## src/rtl/decode_execute_reg.sv

```systemverilog
// Decode->Execute pipeline register with hold/flush/stall bubble insertion.
// Optional perf counters are built in when DE_PERF_CNT_EN is defined.
module decode_execute_reg #(
  parameter int XLEN       = 32,
  parameter int ALU_CTRL_W = 4,
  parameter int CNT_W      = 16
) (
  input  logic                  clk,
  input  logic                  rst_n,
  input  logic                  hold,
  input  logic                  stall,
  input  logic                  flush_e,
  input  logic                  valid_d,
  input  logic [4:0]            rs1_d,
  input  logic [4:0]            rs2_d,
  input  logic [4:0]            rd_d,
  input  logic [XLEN-1:0]       rd1_d,
  input  logic [XLEN-1:0]       rd2_d,
  input  logic [XLEN-1:0]       imm_ext_d,
  input  logic [XLEN-1:0]       pc_d,
  input  logic [XLEN-1:0]       pc_plus4_d,
  input  logic                  reg_write_d,
  input  logic                  mem_write_d,
  input  logic                  mem_read_d,
  input  logic                  jump_d,
  input  logic                  branch_d,
  input  logic                  alu_src_d,
  input  logic [1:0]            result_src_d,
  input  logic [ALU_CTRL_W-1:0] alu_control_d,
  output logic                  valid_e,
  output logic [4:0]            rs1_e,
  output logic [4:0]            rs2_e,
  output logic [4:0]            rd_e,
  output logic [XLEN-1:0]       rd1_e,
  output logic [XLEN-1:0]       rd2_e,
  output logic [XLEN-1:0]       imm_ext_e,
  output logic [XLEN-1:0]       pc_e,
  output logic [XLEN-1:0]       pc_plus4_e,
  output logic                  reg_write_e,
  output logic                  mem_write_e,
  output logic                  mem_read_e,
  output logic                  jump_e,
  output logic                  branch_e,
  output logic                  alu_src_e,
  output logic [1:0]            result_src_e,
  output logic [ALU_CTRL_W-1:0] alu_control_e,
  output logic                  en_fd
`ifdef DE_PERF_CNT_EN
  ,
  output logic [CNT_W-1:0]      bubble_cnt,
  output logic [CNT_W-1:0]      flush_cnt
`endif
);

  typedef struct packed {
    logic                  valid;
    logic [4:0]            rs1;
    logic [4:0]            rs2;
    logic [4:0]            rd;
    logic [XLEN-1:0]       rd1;
    logic [XLEN-1:0]       rd2;
    logic [XLEN-1:0]       imm;
    logic [XLEN-1:0]       pc;
    logic [XLEN-1:0]       pc_plus4;
    logic                  reg_write;
    logic                  mem_write;
    logic                  mem_read;
    logic                  jump;
    logic                  branch;
    logic                  alu_src;
    logic [1:0]            result_src;
    logic [ALU_CTRL_W-1:0] alu_control;
  } ex_t;

  ex_t ex_q, ex_d, ex_load;

  always_comb begin
    ex_load             = '0;
    ex_load.valid       = valid_d;
    ex_load.rd1         = rd1_d;
    ex_load.rd2         = rd2_d;
    ex_load.imm         = imm_ext_d;
    ex_load.pc          = pc_d;
    ex_load.pc_plus4    = pc_plus4_d;
    // An invalid slot keeps pc/data but carries no indices or controls,
    // so it can never trigger a write, forward or load-use stall.
    if (valid_d) begin
      ex_load.rs1         = rs1_d;
      ex_load.rs2         = rs2_d;
      ex_load.rd          = rd_d;
      ex_load.reg_write   = reg_write_d;
      ex_load.mem_write   = mem_write_d;
      ex_load.mem_read    = mem_read_d;
      ex_load.jump        = jump_d;
      ex_load.branch      = branch_d;
      ex_load.alu_src     = alu_src_d;
      ex_load.result_src  = result_src_d;
      ex_load.alu_control = alu_control_d;
    end

    ex_d = ex_q;
    if (hold) begin
      ex_d = ex_q;
    end else if (flush_e || stall) begin
      ex_d = '0;
    end else begin
      ex_d = ex_load;
    end
  end

  always_ff @(posedge clk or negedge rst_n) begin
    if (!rst_n) begin
      ex_q <= '0;
    end else begin
      ex_q <= ex_d;
    end
  end

  // Flush overrides stall: F/D must advance to fetch the branch target.
  assign en_fd = ~hold & (flush_e | ~stall);

  assign valid_e       = ex_q.valid;
  assign rs1_e         = ex_q.rs1;
  assign rs2_e         = ex_q.rs2;
  assign rd_e          = ex_q.rd;
  assign rd1_e         = ex_q.rd1;
  assign rd2_e         = ex_q.rd2;
  assign imm_ext_e     = ex_q.imm;
  assign pc_e          = ex_q.pc;
  assign pc_plus4_e    = ex_q.pc_plus4;
  assign reg_write_e   = ex_q.reg_write;
  assign mem_write_e   = ex_q.mem_write;
  assign mem_read_e    = ex_q.mem_read;
  assign jump_e        = ex_q.jump;
  assign branch_e      = ex_q.branch;
  assign alu_src_e     = ex_q.alu_src;
  assign result_src_e  = ex_q.result_src;
  assign alu_control_e = ex_q.alu_control;

`ifdef DE_PERF_CNT_EN
  logic [CNT_W-1:0] bubble_cnt_q, bubble_cnt_d;
  logic [CNT_W-1:0] flush_cnt_q, flush_cnt_d;

  always_comb begin
    bubble_cnt_d = bubble_cnt_q;
    flush_cnt_d  = flush_cnt_q;
    if (!hold && stall && !flush_e && (bubble_cnt_q != '1)) begin
      bubble_cnt_d = bubble_cnt_q + 1'b1;
    end
    if (!hold && flush_e && (flush_cnt_q != '1)) begin
      flush_cnt_d = flush_cnt_q + 1'b1;
    end
  end

  always_ff @(posedge clk or negedge rst_n) begin
    if (!rst_n) begin
      bubble_cnt_q <= '0;
      flush_cnt_q  <= '0;
    end else begin
      bubble_cnt_q <= bubble_cnt_d;
      flush_cnt_q  <= flush_cnt_d;
    end
  end

  assign bubble_cnt = bubble_cnt_q;
  assign flush_cnt  = flush_cnt_q;
`endif

endmodule

```

## config.mk

```make
export PLATFORM = asap7
export DESIGN_NAME = decode_execute_reg
export DESIGN_NICKNAME = d
export VERILOG_FILES = /design/src/rtl/decode_execute_reg.sv
export SDC_FILE = /design/constraint.sdc
export NUM_CORES = 1
export LEC_CHECK = 0
export ABC_CLOCK_PERIOD_IN_PS = 140
export BUFFER_PORTS_ARGS = -buffer_cell BUFx4_ASAP7_75t_R
export CAP_MARGIN = 25
export CORE_MARGIN = 1.5
export CORE_UTILIZATION = 45
export CORNER = BC
export DETAILED_ROUTE_END_ITERATION = 10
export HOLD_SLACK_MARGIN = 5.0
export PLACE_DENSITY_LB_ADDON = 0.2
export SETUP_SLACK_MARGIN = 20.0
export SLEW_MARGIN = 20
export SYNTH_ARGS = -nofsm -noshare
export SYNTH_HDL_FRONTEND = slang
export SYNTH_SLANG_ARGS = --single-unit
export TNS_END_PERCENT = 1
```

## constraint.sdc

```tcl
# times in ps, capacitances in fF
create_clock -name clk -period 140 [get_ports clk]
set_clock_uncertainty 15 [all_clocks]
set_input_delay 14 -clock clk [delete_from_list [all_inputs] [get_ports clk]]
set_output_delay 14 -clock clk [all_outputs]
set_load 1 [all_outputs]
```

==> results_dict.tcl, run 1 <==
set metrics [dict create \
    cts_inserted_buffers 17 \
    drcViolationCount 0 \
    synth_area_um2 121 \
    die-area_um2 377 \
    tritoncts "built" \
    slew_viol_final 0 \
    viasPerCell 6.69 \
    syn-instance-count 821 \
    clkTransAtPathRegs_ps 17 \
    num_antenna_cells 0 \
    yosys.area.top_type "DFFASRHQNx1" \
    drive_gt1_share_pct 62.8 \
    drt-initial-drc-count 433 \
    worst_pin_slew_ps 118 \
    core_area_um2 265 \
    peakVddDrop_mv 10.4 \
    hold_viol 45 \
    timing.slew.headroom_pct 63.1 \
    failed_checks "negative hold slack, negative setup slack" \
    gp_congestion 0.567 \
    fin_ws_ps -30.4 \
    dr_wl_m3_um 3030 \
    vias 15300 \
    rsz0062_at_grt "yes" \
    cts.sinks 188 \
    status "finished with violations" \
    critPathArrivalTime_ps 141 \
    p_total_uw 4520 \
    synth_cell_types 14 \
    synthToLayoutAreaGrowth_pct 96.0 \
    cts_max_level 4 \
    wl_m4_um 1020 \
    route.detailed.wl_per_inst_um 2.59 \
    start_kind "flop" \
    maxCapViolCount 0 \
    synth.top_cells.by_area "DFFASRHQNx1, AND3x1, AO21x2, INVx1, AO21x1" \
    die_h_um 19.4 \
    detail-route-antenna-nets 0 \
    critPathLaunch "pc_plus4_e[15]$_DFFE_PN0N_" \
    wl_m2_um 1510 \
    worstSetupPathType "reg -> out" \
    io_buffer_count 381 \
    power_per_cell_area_nw_per_um2 19000 \
    seq_area_frac_synth_pct 58.8 \
    fmax_mhz 5870 \
    ys.warnings.count 1 \
    ctsRootBufferMaster "BUFx4" \
    num_rows 60 \
    setup_viol 198 \
    io_pins 382 \
    clk_latency_ps 65 \
    end_kind "primary output" \
    crit_required_ps 111 \
    grt.total_usage_pct 13.4 \
    holdWs_ps -17.4 \
    fin_nets 2351 \
    max-clock-path-buffers 2 \
    fp.dieW_um 19.4 \
    firstDrtPassIters 5 \
    fin_crit_sh_pct 122 \
    grt_overflow_total 0 \
    tns_ps -4104 \
    critPathMaxFanout 2 \
    initial_core_util_pct 45.7 \
    grt_first_pass_wirelength_um 6460 \
    totalWireLength_um 5930 \
    utilization_pct 89.7 \
    synth-seq-cells 188 \
    dp_hpwl_um 2710 \
    p_leak_uw 0.140 \
    avgSynthCellArea_um2 0.148 \
    fin_crit_ps 170 \
    hp-class "in -> reg" \
    grt_max_degree 32 \
    r2r-start "imm_ext_e[14]$_DFFE_PN0N_" \
    yosysTopAreaCellShare_pct 58.8 \
    min_from "hold" \
    grt_pass1_vias 11600 \
]
-- where the power goes --
part	internal (uW)	leakage (uW)	switching [uW]
combinational	868	0.117	611
sequential	1410	0.0196	46.7
clock	740	0.00407	848
total	3010	0.140	1510
-- layout make-up --
class	instances	area, um2
timing repair buffer	1195	106
clock inverter	12	1.71
tap	120	3.50
sequential	188	71.3
inverter	190	8.91
multi-input combinational	378	35.1
tie	188	8.22
fill	718	27.4
clock buffer	18	3.44
-- metal layers --
metal,GRT usage (%),up-vias,part of all wire [%]
M1,-,5107,-
M2,27.3,7838,25
M3,25.5,2024,51
M4,7.45,326,17
M5,6.27,13,6.2
M6,0,2,0.084
M7,0,-,0.034
-- sequential cells by signal (all words and copies together) (netlist names), 4 cells and up --
register	flops
rd2_e	32
rs2_e	5
alu_control_e	4
pc_e	32
rs1_e	5
rd1_e	32
rd_e	5
pc_plus4_e	32
imm_ext_e	32
-- worst max-delay path: stages, from the launching register on --
cell	delay, ps
DFFASRHQNx1	45
INVx1	15
BUFx4f	15
-- synthesized netlist by cell type --
cell,n
AND3x1,161
AND4x1,27
AO21x1,84
AO21x2,104
BUFx12f,1
BUFx2,36
BUFx4f,11
BUFx6f,16
DFFASRHQNx1,188
INVx1,189
INVx5,1
NOR2x2,1
OA21x2,1
TIEHIx1,1
-- worst paths after layout --
path	to	slack, ps	cells after the start
setup reg to reg	imm_ext_e[14]$_DFFE_PN0N_	16	4
min in group asynchronous	rd2_e[9]$_DFFE_PN0N_	6	6
setup / recovery	pc_plus4_e[15]	-30	2
hold / removal	imm_ext_e[25]$_DFFE_PN0N_	-17	5
max in group asynchronous	pc_plus4_e[4]$_DFFE_PN0N_	34	7
hold reg to reg	valid_e$_DFFE_PN0N_	38	2
-- through the flow --
stage / worst slack, ps / hold WS [ps] / std cells / instance area [um2]
detailed placement: -7.90 / 10.8 / 1492 / 171
CTS: -21.9 / -39.5 / 1906 / 209
global route: -33.3 / -20.6 / 2289 / 238
floorplan: 14.4 / -17.9 / 1008 / 130
finish: -30.4 / -17.4 / 2289 / 238
global placement: -6.84 / 10.2 / 1492 / 171
-- cell usage in the layout (no fill, tap or decap), drive strengths merged --
| cell | count |
|---|---|
| AO21 | 188 |
| OA21 | 1 |
| TIEHI | 188 |
| AND4 | 27 |
| DFFASRHQN | 188 |
| NOR2 | 1 |
| INV | 199 |
| CKINVDC | 3 |
| BUF | 1213 |
| AND3 | 161 |
-- cells by family (layout without fill, tap and decap cells) --
kind of cell / Yosys count / count (layout) / share of synthesized area (%)
AND/OR/NAND/NOR: 189 / 189 / 14.0
flip-flops: 188 / 188 / 58.8
buffers and inverters: 254 / 1415 / 12.3
AO/OA/AOI/OAI: 189 / 189 / 14.9
other: 1 / 188 / 0.0361
-- repair_timing --
item | CTS | global route
hold buffers | 318 | 383
setup buffers | 66 | 0
gates resized for setup | 206 | 58
setup endpoints to repair | 189 | 278
endpoints found under the hold margin | 376 | 138
Power figures use the tool's default switching activity.
==> run 2: changes to the inputs <==
CORE_ASPECT_RATIO = 1.2   (was default)
==> run 2 against run 1 <==
  * The flow still finishes with violations (negative hold slack, negative setup slack)
  * Global-route usage is 0.40 points lower
  * Sequential share of layout area up 0.59 points
  * Non-clock buffer count is 46 lower
  * Worst hold slack lost 21 ps
  * Power down 0.62%
  * Utilization fell by 2.2 points
  * Die area increased by 0.11%
  * Combinational power down 5%
  * First-iteration DRC count down 39%
  * Wire length decreased by 11%
  * Clock-buffer cell count is 5 higher
  * Sequential cell count stayed put
  * Critical endpoint is now pc_plus4_e[22]
  * Highest routed layer unchanged
==> results_dict.tcl, run 2 (synthesized netlist as in run 1, its figures left out) <==
set metrics [dict create \
    fin_nets 2305 \
    critPathArrivalTime_ps 139 \
    cts.sinks 188 \
    grt_max_degree 43 \
    grt.total_usage_pct 13.0 \
    fin_crit_sh_pct 120 \
    wl_m4_um 876 \
    dp_hpwl_um 2660 \
    max-clock-path-buffers 2 \
    cts_inserted_buffers 17 \
    grt_first_pass_wirelength_um 6170 \
    clkTransAtPathRegs_ps 15 \
    min_path_cells 3 \
    holdWs_ps -38.1 \
    crit_required_ps 111 \
    grt_pass1_vias 11100 \
    ctsRootBufferMaster "BUFx4" \
    fin_ws_ps -28.1 \
    status "finished with violations" \
    totalWireLength_um 5280 \
    viasPerCell 6.47 \
    final_area_um2 233 \
    fill_cells 716 \
    slew_viol_final 0 \
    critPathMaxFanout 2 \
    setup_viol 188 \
    power_per_cell_area_nw_per_um2 19300 \
    placed_cell_area_um2 171 \
    io_buffer_count 381 \
    dr_wl_m3_um 2710 \
    initial_core_util_pct 45.5 \
    p_total_uw 4490 \
    drcViolationCount 0 \
    drive_gt1_share_pct 61.4 \
    route.detailed.wl_per_inst_um 2.34 \
    worst_pin_slew_ps 95.6 \
    rsz0062_at_grt "yes" \
    worstSetupPathType "reg -> out" \
    worst-r2r-cell-count 4 \
    grt_overflow_total 0 \
    utilization_pct 87.4 \
    maxCapViolCount 0 \
    tritoncts "built" \
    firstDrtPassIters 4 \
    drt-initial-drc-count 263 \
    wl_m2_um 1390 \
    cts_max_level 4 \
    end_kind "primary output" \
    start_kind "flop" \
    failed_checks "negative hold slack, negative setup slack" \
    io_pins 382 \
    final_common_cell "BUFx2" \
    core_area_um2 267 \
    synthToLayoutAreaGrowth_pct 92.3 \
    vias 14600 \
    fmax_mhz 5950 \
    hp-class "in -> reg" \
    num_antenna_cells 0 \
    die-area_um2 377 \
    clk_latency_ps 64 \
    timing.slew.headroom_pct 70.1 \
    final_cell_mix "BUFx2, BUFx4, DFFASRHQNx1, TIEHIx1, INVx1" \
    peakVddDrop_mv 10.4 \
    detail-route-antenna-nets 0 \
    num_rows 66 \
    fp.dieW_um 18.0 \
    pre_cts_slack_ps -8.15 \
    fin_crit_ps 168 \
    gp_congestion 0.583 \
    p_leak_uw 0.136 \
    hold_viol 30 \
    die_h_um 21.0 \
]
-- run 2: report_power, final --
part	internal, uW	leakage (uW)	switching (uW)
registers	1410	0.0196	41.9
logic	833	0.112	579
clock network	835	0.00437	796
-- run 2: repair_timing --
| action | in CTS | in global routing |
|---|---|---|
| setup buffers | 26 | 0 |
| endpoints found under the hold margin | 376 | 137 |
| cloned | 0 | 0 |
| gates resized for setup | 197 | 42 |
| endpoints found under the setup margin | 189 | 195 |
| hold buffers | 316 | 378 |
-- run 2: worst paths after layout --
path	from	endpoint	slack [ps]
min	pc_d[16]	pc_e[16]$_DFFE_PN0N_	-38
max reg2reg	imm_ext_e[22]$_DFFE_PN0N_	imm_ext_e[22]$_DFFE_PN0N_	15
max in group asynchronous	rst_n	mem_write_e$_DFFE_PN0N_	23
min reg2reg	valid_e$_DFFE_PN0N_	valid_e$_DFFE_PN0N_	36
max	pc_plus4_e[22]$_DFFE_PN0N_	pc_plus4_e[22]	-28
min in group asynchronous	rst_n	rd2_e[24]$_DFFE_PN0N_	9
-- run 2: critical path: stages, from the launching register on --
cell and delay (ps):
DFFASRHQNx1 44, INVx1 14, BUFx4f 15
-- run 2: metal layers --
layer  GRT usage, %  part of all wire [%]
M2             26.2                    26
M5             5.20                   5.3
M4             6.81                    17
M7                0                  0.13
M3             25.9                    51
M6            0.231                  0.17
-- run 2: area by class of cell --
cell class / count / area (um2) / area share (%)
clock inverter: 8 / 0.744 / 0.319
clock buffer: 23 / 4.11 / 1.76
tie: 188 / 8.22 / 3.53
tap: 132 / 3.85 / 1.65
timing repair buffer: 1149 / 101 / 43.4
inverter: 190 / 8.73 / 3.75
multi-input combinational: 378 / 35.1 / 15.0
sequential: 188 / 71.3 / 30.6
-- run 2: metrics by stage --
step | TNS, ps | instances
2_1_floorplan | 0 | 1008
3_3_place_gp | -771 | 1505
3_5_place_dp | -851 | 1505
4_1_cts | -3704 | 1878
5_1_grt | -4942 | 2256
6_report | -3962 | 2256
==> run 3: changes to the inputs <==
CELL_PAD_IN_SITES_DETAIL_PLACEMENT = 1   (was default)
CELL_PAD_IN_SITES_GLOBAL_PLACEMENT = 1   (was default)
CORE_UTILIZATION = 39   (was 45)
CTS_BUF_LIST = BUFx16f_ASAP7_75t_R   (was default)
==> run 3 against run 2 <==
  * The run ends with negative setup slack unresolved
  * Sequential cell count is the same
  * Setup slack better by 9.5 ps
  * Maximum frequency rose by 6.0%
  * Final cell count fell by 4.1%
  * Wire length increased by 30%
  * Power is 11% higher
  * Die area increased by 13%
  * Combinational power barely moved
  * Critical path type unchanged
  * Largest power group unchanged
  * First-iteration DRC count grew 33%
==> results_dict.tcl, run 3 (synthesized netlist as in run 1, its figures left out) <==
set metrics [dict create \
    status "finished with violations" \
    failed_checks "negative setup slack" \
    hp-class "in -> reg" \
    p_total_uw 4980 \
    drive_gt1_share_pct 61.1 \
    grt_first_pass_wirelength_um 7410 \
    start_kind "flop" \
    initial_core_util_pct 39.4 \
    fmax_mhz 6300 \
    setup_viol 188 \
    io_pins 382 \
    grt_max_degree 29 \
    core_area_um2 307 \
    fin_ws_ps -18.6 \
    rsz0062_at_grt "yes" \
    holdWs_ps 5.58 \
    worstSetupPathType "reg -> out" \
    firstDrtPassIters 4 \
    final_cell_mix "BUFx2, BUFx4, DFFASRHQNx1, TIEHIx1, AND3x1" \
    detail-route-antenna-nets 0 \
    io_buffer_count 381 \
    clk_latency_ps 48 \
    critPathMaxFanout 2 \
    num_rows 71 \
    dp_hpwl_um 3000 \
    drt-initial-drc-count 350 \
    grt_overflow_total 0 \
    fp.dieW_um 19.1 \
    fill_cells 2598 \
    clkTransAtPathRegs_ps 16 \
    utilization_pct 74.5 \
    regArea_um2 71.3 \
    viasPerCell 6.89 \
    peakVddDrop_mv 18.1 \
    synthToLayoutAreaGrowth_pct 89.0 \
    worst_pin_slew_ps 77.8 \
    num_antenna_cells 0 \
    grt_pass1_vias 11900 \
    power_per_cell_area_nw_per_um2 21700 \
    crit_required_ps 111 \
    cts_inserted_buffers 17 \
    hold_viol 0 \
    maxCapViolCount 0 \
    cts.sinks 188 \
    fin_nets 2201 \
    critPathArrivalTime_ps 130 \
    fin_crit_sh_pct 113 \
    cts_max_level 4 \
    grt.total_usage_pct 14.1 \
    die-area_um2 426 \
    die_h_um 22.3 \
    tritoncts "built" \
    final_common_cell "BUFx2" \
    totalWireLength_um 6880 \
    ctsRootBufferMaster "BUFx16f" \
    end_kind "primary output" \
    vias 14900 \
    fin_crit_ps 159 \
    slew_viol_final 0 \
    multi_input_area_um2 35.1 \
    gp_congestion 0.556 \
    timing.slew.headroom_pct 75.7 \
    p_leak_uw 0.135 \
    max-clock-path-buffers 2 \
    drcViolationCount 0 \
    route.detailed.wl_per_inst_um 3.18 \
]
## run 3: final cells by class
cell class / instances / share of cell area, %
multi-input combinational: 378 / 15.3
inverter: 190 / 4.02
tap: 142 / 1.81
clock inverter: 15 / 0.515
timing repair buffer: 1045 / 41.3
sequential: 188 / 31.1
tie: 188 / 3.59
clock buffer: 17 / 2.38
## run 3: report_power, final
group | switching (uW) | internal, uW | leakage, uW
registers | 56.1 | 1410 | 0.0196
logic | 609 | 794 | 0.109
clock network | 948 | 1160 | 0.00638
total | 1610 | 3370 | 0.135
## run 3: timing repair
action	4_1_cts	5_1_grt
resized for setup	196	120
setup buffers	17	2
pin swaps	0	3
endpoints found under the hold margin	376	103
endpoints found under the setup margin	189	228
hold buffers	315	283
## run 3: per-stage QoR
stage	setup slack (ps)	TNS, ps	area [um2]	cells
floorplan	14.4	0	130	1008
global placement	-7.41	-677	171	1514
detailed placement	-8.82	-787	171	1514
CTS	-9.57	-1107	206	1878
global route	-21.1	-1916	229	2163
finish	-18.6	-1433	229	2163
## run 3: path summary, 6_finish.rpt
path                                            start                          to  slack, ps  cells past startpoint
setup / recovery            imm_ext_e[31]$_DFFE_PN0N_               imm_ext_e[31]        -19                      2
hold / removal                                   hold     mem_write_e$_DFFE_PN0N_          6                      4
setup reg to reg           pc_plus4_e[20]$_DFFE_PN0N_  pc_plus4_e[20]$_DFFE_PN0N_          8                      4
hold reg to reg                 rd1_e[24]$_DFFE_PN0N_       rd1_e[24]$_DFFE_PN0N_         37                      2
max in group asynchronous                       rst_n        pc_e[12]$_DFFE_PN0N_         31                      6
min in group asynchronous                       rst_n    imm_ext_e[3]$_DFFE_PN0N_         11                      5
## run 3: critical path, stage by stage, from the launching register on
cell and delay (ps):
DFFASRHQNx1 48, INVx1 15, BUFx4f 15
## run 3: metal layers
layer | wire length, um | GRT usage [%]
M7 | 5 | 0
M6 | 2 | 0
M5 | 439 | 6.16
M4 | 1060 | 8.06
M3 | 3380 | 27.9
M2 | 1990 | 27.4
